File: src/rtl/hash160_rmd_feeder.sv
// Feeds RIPEMD-160 blocks to the Hash160 round core: buffers SHA-256 digests,
// pads each into a little-endian 512-bit block, and issues them at the core's fixed cadence.
module hash160_rmd_feeder #(
    parameter int ISSUE_GAP     = 82,
    parameter int RESULT_OFFSET = 81,
    parameter int FIFO_DEPTH    = 2
) (
    input  logic         clk_p_i,
    input  logic         rst,
    input  logic         i_valid,
    input  logic [255:0] i_digest,
    output logic         o_ready,
    output logic         o_blk_valid,
    output logic [511:0] o_block,
    output logic         o_res_stb,
    output logic         o_busy,
    output logic [2:0]   o_fifo_cnt
);

    localparam int PTR_W = $clog2(FIFO_DEPTH);
    localparam int GAP_W = $clog2(ISSUE_GAP);
    localparam logic [GAP_W-1:0] GAP_LOAD  = GAP_W'(ISSUE_GAP - 2);
    localparam logic [GAP_W-1:0] STB_MATCH = GAP_W'(ISSUE_GAP - RESULT_OFFSET);

    generate
        if (RESULT_OFFSET >= ISSUE_GAP || ISSUE_GAP < 3 || RESULT_OFFSET < 0) begin : g_bad_timing
            $error("hash160_rmd_feeder: need 0 <= RESULT_OFFSET < ISSUE_GAP and ISSUE_GAP >= 3");
        end
        if (FIFO_DEPTH != 2 && FIFO_DEPTH != 4) begin : g_bad_depth
            $error("hash160_rmd_feeder: FIFO_DEPTH must be 2 or 4");
        end
    endgenerate

    typedef enum logic [1:0] {
        ST_IDLE,
        ST_ISSUE,
        ST_WAIT
    } state_t;

    state_t             state_reg;
    logic [255:0]       fifo_mem [FIFO_DEPTH];
    logic [PTR_W-1:0]   wr_ptr_reg;
    logic [PTR_W-1:0]   rd_ptr_reg;
    logic [2:0]         cnt_reg;
    logic [GAP_W-1:0]   gap_cnt_reg;
    logic               blk_valid_reg;
    logic               res_stb_reg;
    logic [511:0]       block_reg;

    logic               push;
    logic               pop;
    logic               fifo_nonempty;
    logic               gap_expired;
    logic [255:0]       head_digest;
    logic [511:0]       head_block;

    assign o_ready       = (cnt_reg < 3'(FIFO_DEPTH));
    assign push          = i_valid && o_ready;
    assign fifo_nonempty = (cnt_reg != 3'd0);
    assign gap_expired   = (gap_cnt_reg == '0);
    // The head leaves the FIFO exactly on the edge that enters ISSUE.
    assign pop           = fifo_nonempty &&
                           ((state_reg == ST_IDLE) || (state_reg == ST_WAIT && gap_expired));
    assign head_digest   = fifo_mem[rd_ptr_reg];

    // Each big-endian 32-bit chunk of the digest becomes one byte-swapped LE word.
    generate
        for (genvar gi = 0; gi < 8; gi++) begin : g_word
            logic [31:0] chunk;
            assign chunk = head_digest[32*(7-gi) +: 32];
            assign head_block[32*gi +: 32] = {chunk[7:0], chunk[15:8], chunk[23:16], chunk[31:24]};
        end
    endgenerate
    assign head_block[511:256] = {32'h0000_0000, 32'h0000_0100, 160'h0, 32'h0000_0080};

    always_ff @(posedge clk_p_i) begin
        if (push) begin
            fifo_mem[wr_ptr_reg] <= i_digest;
        end
    end

    always_ff @(posedge clk_p_i) begin
        if (rst) begin
            wr_ptr_reg <= '0;
            rd_ptr_reg <= '0;
            cnt_reg    <= 3'd0;
        end else begin
            if (push) begin
                wr_ptr_reg <= wr_ptr_reg + PTR_W'(1);
            end
            if (pop) begin
                rd_ptr_reg <= rd_ptr_reg + PTR_W'(1);
            end
            case ({push, pop})
                2'b10:   cnt_reg <= cnt_reg + 3'd1;
                2'b01:   cnt_reg <= cnt_reg - 3'd1;
                default: cnt_reg <= cnt_reg;
            endcase
        end
    end

    // The gap counter reads ISSUE_GAP-1-k in the k-th cycle after ISSUE, so
    // expiry lands one cycle before the next permitted ISSUE.
    always_ff @(posedge clk_p_i) begin
        if (rst) begin
            state_reg     <= ST_IDLE;
            gap_cnt_reg   <= '0;
            blk_valid_reg <= 1'b0;
            res_stb_reg   <= 1'b0;
            block_reg     <= '0;
        end else begin
            blk_valid_reg <= 1'b0;
            res_stb_reg   <= 1'b0;
            case (state_reg)
                ST_IDLE: begin
                    if (pop) begin
                        state_reg     <= ST_ISSUE;
                        block_reg     <= head_block;
                        blk_valid_reg <= 1'b1;
                        if (RESULT_OFFSET == 0) begin
                            res_stb_reg <= 1'b1;
                        end
                    end
                end
                ST_ISSUE: begin
                    gap_cnt_reg <= GAP_LOAD;
                    state_reg   <= ST_WAIT;
                    if (RESULT_OFFSET == 1) begin
                        res_stb_reg <= 1'b1;
                    end
                end
                ST_WAIT: begin
                    if (RESULT_OFFSET >= 2 && gap_cnt_reg == STB_MATCH) begin
                        res_stb_reg <= 1'b1;
                    end
                    if (gap_expired) begin
                        if (pop) begin
                            state_reg     <= ST_ISSUE;
                            block_reg     <= head_block;
                            blk_valid_reg <= 1'b1;
                            if (RESULT_OFFSET == 0) begin
                                res_stb_reg <= 1'b1;
                            end
                        end else begin
                            state_reg <= ST_IDLE;
                        end
                    end else begin
                        gap_cnt_reg <= gap_cnt_reg - GAP_W'(1);
                    end
                end
                default: state_reg <= ST_IDLE;
            endcase
        end
    end

    assign o_blk_valid = blk_valid_reg;
    assign o_block     = block_reg;
    assign o_res_stb   = res_stb_reg;
    assign o_fifo_cnt  = cnt_reg;
    assign o_busy      = (state_reg != ST_IDLE) || (cnt_reg != 3'd0);

endmodule

File: config.mk
export PLATFORM = ihp-sg13g2
export DESIGN_NAME = hash160_rmd_feeder
export DESIGN_NICKNAME = d
export VERILOG_FILES = /design/src/rtl/hash160_rmd_feeder.sv
export SDC_FILE = /design/constraint.sdc
export NUM_CORES = 1
export LEC_CHECK = 0
export ABC_AREA = 1
export BUFFER_PORTS_ARGS = -buffer_cell sg13g2_buf_2
export CORE_UTILIZATION = 45
export DETAILED_ROUTE_END_ITERATION = 8
export PLACE_DENSITY_LB_ADDON = 0.25
export SLEW_MARGIN = 15
export SYNTH_ARGS = -nofsm -noshare
export SYNTH_HDL_FRONTEND = slang
export SYNTH_SLANG_ARGS = --single-unit
File: constraint.sdc
create_clock -name clk_p_i -period 1.2 [get_ports clk_p_i]
set_clock_uncertainty 0.05 [all_clocks]
set_input_delay 0.24 -clock clk_p_i [delete_from_list [all_inputs] [get_ports clk_p_i]]
set_output_delay 0.24 -clock clk_p_i [all_outputs]
set_load 0.1 [all_outputs]
==> results of run 1 <==
## per-layer routing
metal / track usage [%] / vias to the layer above / share of wire, %
Metal4: 0.3108 / 4 / 2.6
Metal2: 26.70 / 12480 / 55
Metal1: - / 14780 / -
Metal3: 16.62 / 516 / 42
Metal5: 0 / - / 0.014
## cell families (layout without fill, tap and decap cells)
logic type             Yosys count  in the layout
flip-flops                     786            786
other                            2           1040
multiplexers                   256            256
buffers and inverters          763           1770
XOR/XNOR                         3              3
AO/OA/AOI/OAI                 1043           1043
AND/OR/NAND/NOR                555            555
## worst max path at each step
stage | from | end | cells past startpoint
floorplan | o_fifo_cnt[1] | o_busy | 3
global placement | i_valid | fifo_mem[0][11] | 9
detailed placement | i_valid | fifo_mem[0][73] | 10
CTS | o_fifo_cnt[0] | o_busy | 4
global route | gap_cnt_reg[1] | o_block[29] | 11
finish | o_fifo_cnt[1] | fifo_mem[1][9] | 10
## layout by cell type (no fill, tap or decap)
| cell | Yosys | routed |
|---|---|---|
| nor2_2 | 5 | 9 |
| buf_8 | 26 | 132 |
| tielo | 1 | 254 |
| buf_1 | 341 | 191 |
| a22oi_1 | 2 | 2 |
| o21ai_1 | 516 | 516 |
| inv_2 | 0 | 1 |
| nor3_1 | 4 | 3 |
| nor2b_2 | 1 | 2 |
| a21oi_2 | 0 | 27 |
| inv_1 | 270 | 268 |
| a21oi_1 | 522 | 495 |
| buf_16 | 0 | 334 |
| nand2_1 | 265 | 85 |
| nor3_2 | 0 | 1 |
| nor2_1 | 270 | 266 |
| mux2_1 | 256 | 256 |
| dfrbpq_2 | 0 | 4 |
| nand2_2 | 2 | 182 |
| inv_4 | 0 | 1 |
| dfrbpq_1 | 786 | 782 |
| nand3_1 | 2 | 2 |
| xnor2_1 | 3 | 3 |
| nor4_2 | 0 | 1 |
| nand4_1 | 2 | 2 |
| buf_4 | 33 | 8 |
| nor2b_1 | 3 | 2 |
| buf_2 | 93 | 581 |
| dlygate4sd3_1 | 0 | 254 |
| tiehi | 1 | 786 |
| a21o_1 | 3 | 3 |
## worst reg2reg max path, stage by stage, from the launching register on
cell and delay, ps:
dfrbpq_2 180, nor2_2 80, buf_1 90, nand2_2 60, buf_2 90, nor2b_2 90, buf_8 140, buf_16 110
buf_16 90, buf_16 80, mux2_1 150
## power groups by stage
stage               Combinational [mW]  Clock (mW)  Sequential (mW)
detailed placement                41.4           0             55.3
finish                            54.7        23.6             55.2
CTS                               50.0        23.8             55.1
floorplan                         20.4           0             66.9
global route                      57.6        24.8             56.0
global placement                  40.9           0             55.1
## area by class of cell
class                      count  area share [%]
sequential                   786           40.20
timing repair buffer        1370           24.31
multi-input combinational   1857           19.92
tie                         1040           7.878
clock buffer                 130           6.155
inverter                     270           1.542
## synthesized netlist by cell type (3+ instances only)
library cell    n
nor3_1          4
nand2_1       265
xnor2_1         3
nor2b_1         3
buf_2          93
nor2_1        270
buf_8          26
a21o_1          3
inv_1         270
nor2_2          5
mux2_1        256
a21oi_1       522
buf_1         341
o21ai_1       516
dfrbpq_1      786
buf_4          33
## metrics by stage
step                hold WS (ps)  cells
floorplan                  213.1   4446
global placement           224.9   4957
detailed placement         228.0   4966
CTS                       0.9749   5408
global route               1.420   5453
finish                     49.09   5453
## repair_timing
item,in CTS,in global routing
endpoints found under the setup margin,548,803
hold endpoints to repair,459,3
hold buffers,251,3
pin swaps,16,37
gates resized for setup,436,266
setup buffers,62,53
==> reports/results.ini, run 1 <==
[run_status]
status=finished, violations left
violations=fanout limit, setup timing

[sta]
period_share_pct=110.7
hold_violations=0
clock.fmax_mhz=752.8
drv_fanout=1
min_period_ps=1328
finalWorstSetupSlack_ps=-128.4
setup_tns_ps=-26370
setup_viol=602
maxSlewHeadroom_pct=89.47
drv_slew=0
rsz0062_at_grt=true
tightest_slew_ps=264.0

[setup_path]
worstSetupPathType=reg2reg
end_kind=flip-flop
required_ps=1380
cp.arrival_ps=1510
crit_buf_inv=6
crit_chain=nor2_2, buf_1, nand2_2, buf_2, nor2b_2, buf_8, buf_16, buf_16, buf_16, mux2_1
r2r_slack_ps=-130
cp_common_cell=buf_16
r2r_start=o_fifo_cnt[1]
critPathTopFamily=buffers and inverters
r2r_end=fifo_mem[1][9]
r2r_cells=10
cp_slowest_cell=dfrbpq_2
crit_fanout=8
worstSetupStartpointType=flip-flop
slowest_delay_ps=180

[floorplan]
io_pins=778
rows=98
taps=0
dieArea_um2=166600
start_util_pct=45.41
die_y_um=408.1
die_w_um=408.1
coreArea_um2=138000

[grt]
grt-ovfl-total=0
grt_pass1_wl_um=210000
grtUsageTotal_pct=10.68
grt_max_degree=17
antenna_found_initial=0
grt_pass1_vias=28690

[detailed_routing]
dr.first_iter.drc_count=1448
wl_metal4_um=3808
firstDrtPassIters=5
dr_total_vias=27780
wirelength_um=145900
route.detailed.wl_per_inst_um=26.76
drc=0
metal2_length_um=80970
ant_nets=0
routed_via_density=5.095
metal3_length_um=61120

[synthesis]
synth.distinct_cells=24
synth_area_leader_cell=dfrbpq_1
ys_top_cells_by_area=dfrbpq_1 (61%), a21oi_1 (7.6%), o21ai_1 (7.5%)
postSynthAreaPerCell_um2=18.38
postSynthCellCount=3408
synth_comb_area_leader=compound AO/OA/AOI/OAI gates
yosys.area_share.simple_pct=6.522
synthXorXnorAreaFrac_pct=0.06950
syn_area_um2=62650
synth_mux_area_share_pct=7.414
synth-seq-cells=786
ys.flop_type=dfrbpq_1
yosysSeqAreaShare_pct=61.46
yosysTopAreaCellShare_pct=61.46
synth_compound_area_share_pct=15.13
yosys_warnings=1

[clock_network]
clk_pin_slew_ps=30
htree_num_levels=4
cts_num_sinks=786
cts_tree=built
clockRootBuffer=buf_16
cts_made_buffers=116
worst_skew_pair.late_latency_ps=360
cts_buffer_depth=3

[place]
placed_cell_area_um2=77240
dp_slack_ps=-340.4
gp_congestion=0.5907
port_buffers=523
hpwl_um=106100

[final_layout]
regArea_um2=38510
filler_cell_count=5711
largest_reg_flops=512
multiInputGateArea_um2=19090
utilization_pct=69.44
diodes=0
final_cell_area_um2=95810
drive_above_1_share_pct=23.53
area_growth_syn_to_layout_pct=52.93
nNetsFinal=5700

[power_and_ir_drop]
vdd_drop_max_uv=36080
switching_share_pct=31.88
comb_power_share_pct=40.9
power.density_nw_per_um2=1394
power_frac_clock_pct=17.7
p_sw_mw=42.57
pwr-share-seq_pct=41.4
total_leakage_power_nw=3678
total_power_mw=133.5
cellInternalPower_mw=90.95

[flow_run]
cap_violations=0

[worst_hold_path]
hp-start=i_digest[239]
hold_depth=3
hp-class=in2reg
min_to=fifo_mem[0][239]

Note: power is estimated with default switching activity, not from simulation.
==> run 2: changes to the inputs <==
ABC_AREA = 0   (was 1)
HOLD_SLACK_MARGIN = 0.12   (was not set)
clock period = 1.64 ns   (was 1.2 ns; I/O delays follow)
==> run 2 against run 1 <==
Compared with the run above: the flow finishes with violations (fanout limit); flip-flop and latch count unchanged; highest routed layer unchanged; wire length decreased by 2.3%; first-iteration DRC count decreased by 8.8%; sequential power decreased by 27%; die area increased by 3.6%; register-to-register slack improved by 200 ps; synthesized cell count decreased by 15%; combinational power decreased by 43%.
==> reports/results.ini, run 2 <==
[final_layout]
filler_cell_count=6937  ; +21%
diodes=0  ; unchanged
final_cell_mix=tiehi (786), dfrbpq_1 (784), mux2_1 (772)
nNetsFinal=5033  ; -12%
final_cell_area_um2=87100  ; -9.1%
utilization_pct=60.69  ; -8.7 points
drive_above_1_share_pct=17.01  ; -6.5 points
final_common_cell=tiehi
largest_reg_flops=512  ; unchanged
area_growth_syn_to_layout_pct=33.75

[detailed_routing]
wirelength_um=142500  ; -2.3%
routed_via_density=5.275  ; +3.5%
route.detailed.wl_per_inst_um=29.78  ; +11%
firstDrtPassIters=5  ; unchanged
dr.first_iter.drc_count=1320  ; -8.8%
ant_nets=0  ; unchanged
dr_total_vias=25240  ; -9.1%
drc=0  ; unchanged

[grt]
grt_max_degree=17  ; unchanged
grt-ovfl-total=0  ; unchanged
antenna_found_initial=0  ; unchanged
grt_pass1_wl_um=208500  ; -0.75%
grt_pass1_vias=27490  ; -4.2%
grtUsageTotal_pct=10.34  ; -0.34 points

[synthesis]
ys.flop_type=dfrbpq_1
ys_top_cells_by_area=dfrbpq_1 (59%), mux2_1 (22%), a221oi_1 (5.7%)
yosysTopAreaCellShare_pct=59.13  ; -2.3 points
postSynthCellCount=2912  ; -15%
yosysSeqAreaShare_pct=59.13  ; -2.3 points
synth.distinct_cells=32  ; +33%
synth_most_common_cell=dfrbpq_1
synth_mux_area_share_pct=21.51  ; +14 points
synth.top_cells.by_count=dfrbpq_1 (786), mux2_1 (772), buf_1 (382), inv_1 (261), nor3_1 (259)
synth_comb_area_leader=multiplexers
synth_area_leader_cell=dfrbpq_1
yosys_warnings=1  ; unchanged
postSynthAreaPerCell_um2=22.36  ; +22%
synth_compound_area_share_pct=6.010  ; -9.1 points
yosys.area_share.simple_pct=4.388  ; -2.1 points
synthXorXnorAreaFrac_pct=0  ; -0.070 points
syn_area_um2=65120  ; +3.9%
synth-seq-cells=786  ; unchanged

[floorplan]
rows=100  ; +2.0%
die_y_um=415.4  ; +1.8%
taps=0  ; unchanged
io_pins=778  ; unchanged
dieArea_um2=172600  ; +3.6%
start_util_pct=45.37  ; about the same
die_w_um=415.4  ; +1.8%
coreArea_um2=143500  ; +4.0%

[clock_network]
clk_pin_slew_ps=30  ; about the same
cts_buffer_depth=3  ; unchanged
htree_num_levels=4  ; unchanged
cts_tree=built
worst_skew_pair.late_latency_ps=350  ; about the same
cts_made_buffers=116  ; unchanged
cts_num_sinks=786  ; unchanged
clockRootBuffer=buf_16

[place]
placed_cell_area_um2=77000  ; -0.32%
gp_congestion=0.5768  ; -2.4%
hpwl_um=112500  ; +6.1%
port_buffers=523  ; unchanged

[sta]
rsz0062_at_grt=false
setup_viol=0  ; -100%
drv_slew=0  ; unchanged
setup_tns_ps=0  ; +26370 ps
hold_violations=0  ; unchanged
drv_fanout=1  ; unchanged
min_period_ps=1568  ; +239.5 ps
tightest_slew_ps=280.6  ; +16.62 ps
maxSlewHeadroom_pct=88.81  ; -0.66 points
clock.fmax_mhz=637.8  ; -15%
period_share_pct=95.60  ; -15 points

[setup_path]
crit_fanout=8  ; unchanged
worstSetupPathType=reg2reg
end_kind=flip-flop
required_ps=1800  ; +420 ps
worstSetupStartpointType=flip-flop
cp.arrival_ps=1730  ; +220 ps

[power_and_ir_drop]
power.density_nw_per_um2=1015  ; -27%
vdd_drop_max_uv=36620  ; +1.5%
total_leakage_power_nw=4212  ; +15%

[worst_hold_path]
hp-class=in2reg

[run_status]
status=finished, violations left
violations=fanout limit

[flow_run]
cap_violations=0  ; unchanged

==> run 2: changes by cell type after synthesis, sizes merged, moves of 3 or more <==
cell    change
nor2b       +3
and2        +4
nand2b      +4
a221oi    +257
o21ai     -512
mux2      +516
inv         -9
xnor2       -3
nor3      +255
nor2      -263
nand2     -257
buf         +8
a21oi     -512
==> run 2: final cells by class <==
| cell class | count | area (µm²) | share of cell area [%] |
|---|---|---|---|
| tie cells | 1040 | 7548 | 8.666 |
| inverters | 261 | 1421 | 1.631 |
| repair buffers | 1207 | 12930 | 14.85 |
| flip-flops and latches | 786 | 38510 | 44.21 |
| multi-input cells | 1362 | 20790 | 23.87 |
| clock buffers | 130 | 5897 | 6.770 |
==> run 2: path summary, 6_finish.rpt <==
kind / startpoint / end / slack [ps] / cells past startpoint
setup reg to reg: gap_cnt_reg[3] / o_block[51] / 70 / 7
hold reg to reg: o_block[162] / o_block[162] / 250 / 2
hold / removal: i_valid / wr_ptr_reg / 220 / 4
setup / recovery: gap_cnt_reg[3] / o_block[51] / 70 / 7
==> run 2: stage by stage <==
stage	hold WS, ps	power, mW	setup WS (ps)	cells
CTS	143.2	88.68	11.55	4784
detailed placement	241.1	70.92	8.215	4398
global placement	240.5	70.57	95.74	4396
global route	158.4	91.75	1.829	4786
finish	219.7	88.39	72.14	4786
floorplan	235.8	63.74	-41.81	3950
==> run 2: cell families (layout without fill, tap and decap cells) <==
family	Yosys count	after routing
flip-flops	786	786
multiplexers	772	772
buffers and inverters	762	1598
AND/OR/NAND/NOR	314	314
AO/OA/AOI/OAI	276	276
other	2	1040
==> run 2: critical path: stages, from the launching register on <==
cell      delay (ps)
dfrbpq_1         200
or4_1            220
o21ai_1          150
buf_1            140
buf_8            120
buf_1            210
buf_1            220
a221oi_1         120
==> run 2: layer usage <==
layer,track usage (%),wire length [µm]
Metal5,0,31
Metal4,0.1691,2296
Metal3,17.18,64950
Metal2,24.62,75260
==> run 2: where the power goes <==
group,switching (mW),internal [mW]
clock network,5.74,11.5
logic,20.0,11.0
registers,2.84,37.3
total,28.6,59.8
==> run 2: repair_timing <==
item	CTS	global route
hold endpoints to repair	512	0
hold buffers	256	0
setup buffers	0	2
setup endpoints to repair	0	15
gates resized for setup	0	3
==> run 3: changes to the inputs <==
BUFFER_PORTS_ARGS = not set   (was -buffer_cell sg13g2_buf_2)
DONT_BUFFER_PORTS = 1   (was not set)
==> run 3 against run 2 <==
Compared with the run above: the flow still finishes with violations (fanout limit); clock-buffer cell count unchanged; worst setup slack worse by 60 ps; clock power about the same; cell count down 12%; sequential share of layout area up 2.8 points; largest power group unchanged.
==> reports/results.ini, run 3 (synthesis gave the netlist of run 2 again) <==
[detailed_routing]
dr.first_iter.drc_count=1124  ; -15%
wirelength_um=136000  ; -4.6%
firstDrtPassIters=5  ; unchanged
routed_via_density=5.499  ; +4.3%
ant_nets=0  ; unchanged
route.detailed.wl_per_inst_um=32.24  ; +8.3%
dr_total_vias=23200  ; -8.1%
drc=0  ; unchanged

[setup_path]
end_kind=flip-flop
r2r_start=gap_cnt_reg[6]
r2r_end=o_blk_valid
r2r_cells=8  ; +1
worstSetupStartpointType=input port
startpoint=i_valid
r2r_slack_ps=90  ; +20 ps
crit_fanout=8  ; unchanged
required_ps=1820  ; +20 ps
worstSetupPathType=in2reg
cp.arrival_ps=1800  ; +70 ps

[floorplan]
rows=100  ; unchanged
die_y_um=415.4  ; unchanged
coreArea_um2=143500  ; unchanged
taps=0  ; unchanged
die_w_um=415.4  ; unchanged
dieArea_um2=172600  ; unchanged
io_pins=778  ; unchanged
start_util_pct=45.37  ; unchanged

[clock_network]
htree_num_levels=4  ; unchanged
cts_num_sinks=786  ; unchanged
cts_buffer_depth=3  ; unchanged
worst_skew_pair.late_latency_ps=350  ; about the same
cts_made_buffers=116  ; unchanged
clockRootBuffer=buf_16
clk_pin_slew_ps=20  ; about the same
cts_tree=built

[place]
dp_slack_ps=7.434  ; -0.7809 ps
gp_congestion=0.5619  ; -2.6%
port_buffers=0  ; -100%
hpwl_um=106300  ; -5.5%
placed_cells=3825  ; -13%

[final_layout]
largest_reg_flops=512  ; unchanged
area_growth_syn_to_layout_pct=25.89
final_cell_mix=tiehi (786), dfrbpq_1 (784), mux2_1 (772)
diodes=0  ; unchanged
final_common_cell=tiehi
nNetsFinal=4466  ; -11%
utilization_pct=57.12  ; -3.6 points
drive_above_1_share_pct=6.400  ; -11 points
filler_cell_count=7098  ; +2.3%
fin_cells=4219  ; -12%

[sta]
rsz0062_at_grt=true
setup_tns_ps=0  ; unchanged
tightest_slew_ps=583.3  ; +302.7 ps
period_share_pct=99.25  ; +3.7 points
finalWorstSetupSlack_ps=12.22  ; -59.92 ps
drv_fanout=2  ; +1
clock.fmax_mhz=614.3  ; -3.7%
hold_violations=0  ; unchanged
maxSlewHeadroom_pct=76.74  ; -12 points
setup_viol=0  ; unchanged
drv_slew=0  ; unchanged
min_period_ps=1628  ; +59.92 ps

[grt]
grtUsageTotal_pct=9.800  ; -0.53 points
grt_pass1_vias=25160  ; -8.5%
grt-ovfl-total=0  ; unchanged
antenna_found_initial=0  ; unchanged
grt_max_degree=273  ; +256
grt_pass1_wl_um=195800  ; -6.1%

[power_and_ir_drop]
vdd_drop_max_uv=13710  ; -63%
total_power_mw=86.11  ; -2.6%
power.density_nw_per_um2=1050  ; +3.5%
total_leakage_power_nw=4474  ; +6.2%

[worst_hold_path]
hp-start=rst
hold_depth=1  ; -3
min_to=o_block[169]
hp-class=in2reg

[run_status]
violations=fanout limit
status=finished, violations left

[flow_run]
cap_violations=0  ; unchanged

## run 3: cell count changes in the layout (fill, tap and decap cells not counted), sizes merged
cell and delta:
buf -572, dlygate4sd3 +5
## run 3: worst max path at each step
stage,endpoint,slack [ps],cells after the start
floorplan,fifo_mem[0][146],-40,9
global placement,o_block[232],-30,7
detailed placement,o_block[250],7,7
CTS,o_block[232],4,7
global route,fifo_mem[0][97],-9,8
finish,fifo_mem[0][89],10,8
## run 3: power breakdown
part / switching, mW / internal [mW]
sequential: 13.5 / 37.3
clock: 5.79 / 11.5
combinational: 8.74 / 9.21
## run 3: what timing repair did
item | in CTS | in global routing
setup buffers | 0 | 2
endpoints found under the hold margin | 577 | 53
endpoints found under the setup margin | 0 | 74
resized for setup | 0 | 10
hold buffers | 259 | 3
## run 3: through the flow
step	cell area, µm²	hold WS (ps)
2_1_floorplan	72890	235.8
3_3_place_gp	71720	242.7
3_5_place_dp	71730	241.8
4_1_cts	81850	1.833
5_1_grt	81980	82.21
6_report	81980	30.52
## run 3: final cells by class
type                       instances  area (µm²)  share of cell area, %
clock buffer                     130        5897                  7.193
inverter                         261        1421                  1.733
tie                             1040        7548                  9.207
sequential                       786       38510                  46.97
multi-input combinational       1362       20800                  25.37
timing repair buffer             640        7811                  9.528
## run 3: critical path: stages
cell and delay, ps:
dlygate4sd3_1 430, nand2_2 70, or2_1 130, buf_8 110
buf_8 80, buf_1 210, buf_1 240, mux2_1 210
## run 3: routing by layer
| metal | GRT usage [%] | up-vias | wire length (µm) |
|---|---|---|---|
| Metal1 | - | 12300 | - |
| Metal2 | 22.87 | 10580 | 70500 |
| Metal3 | 16.71 | 320 | 63500 |
| Metal4 | 0.1063 | 2 | 2041 |
| Metal5 | 0 | - | 2 |
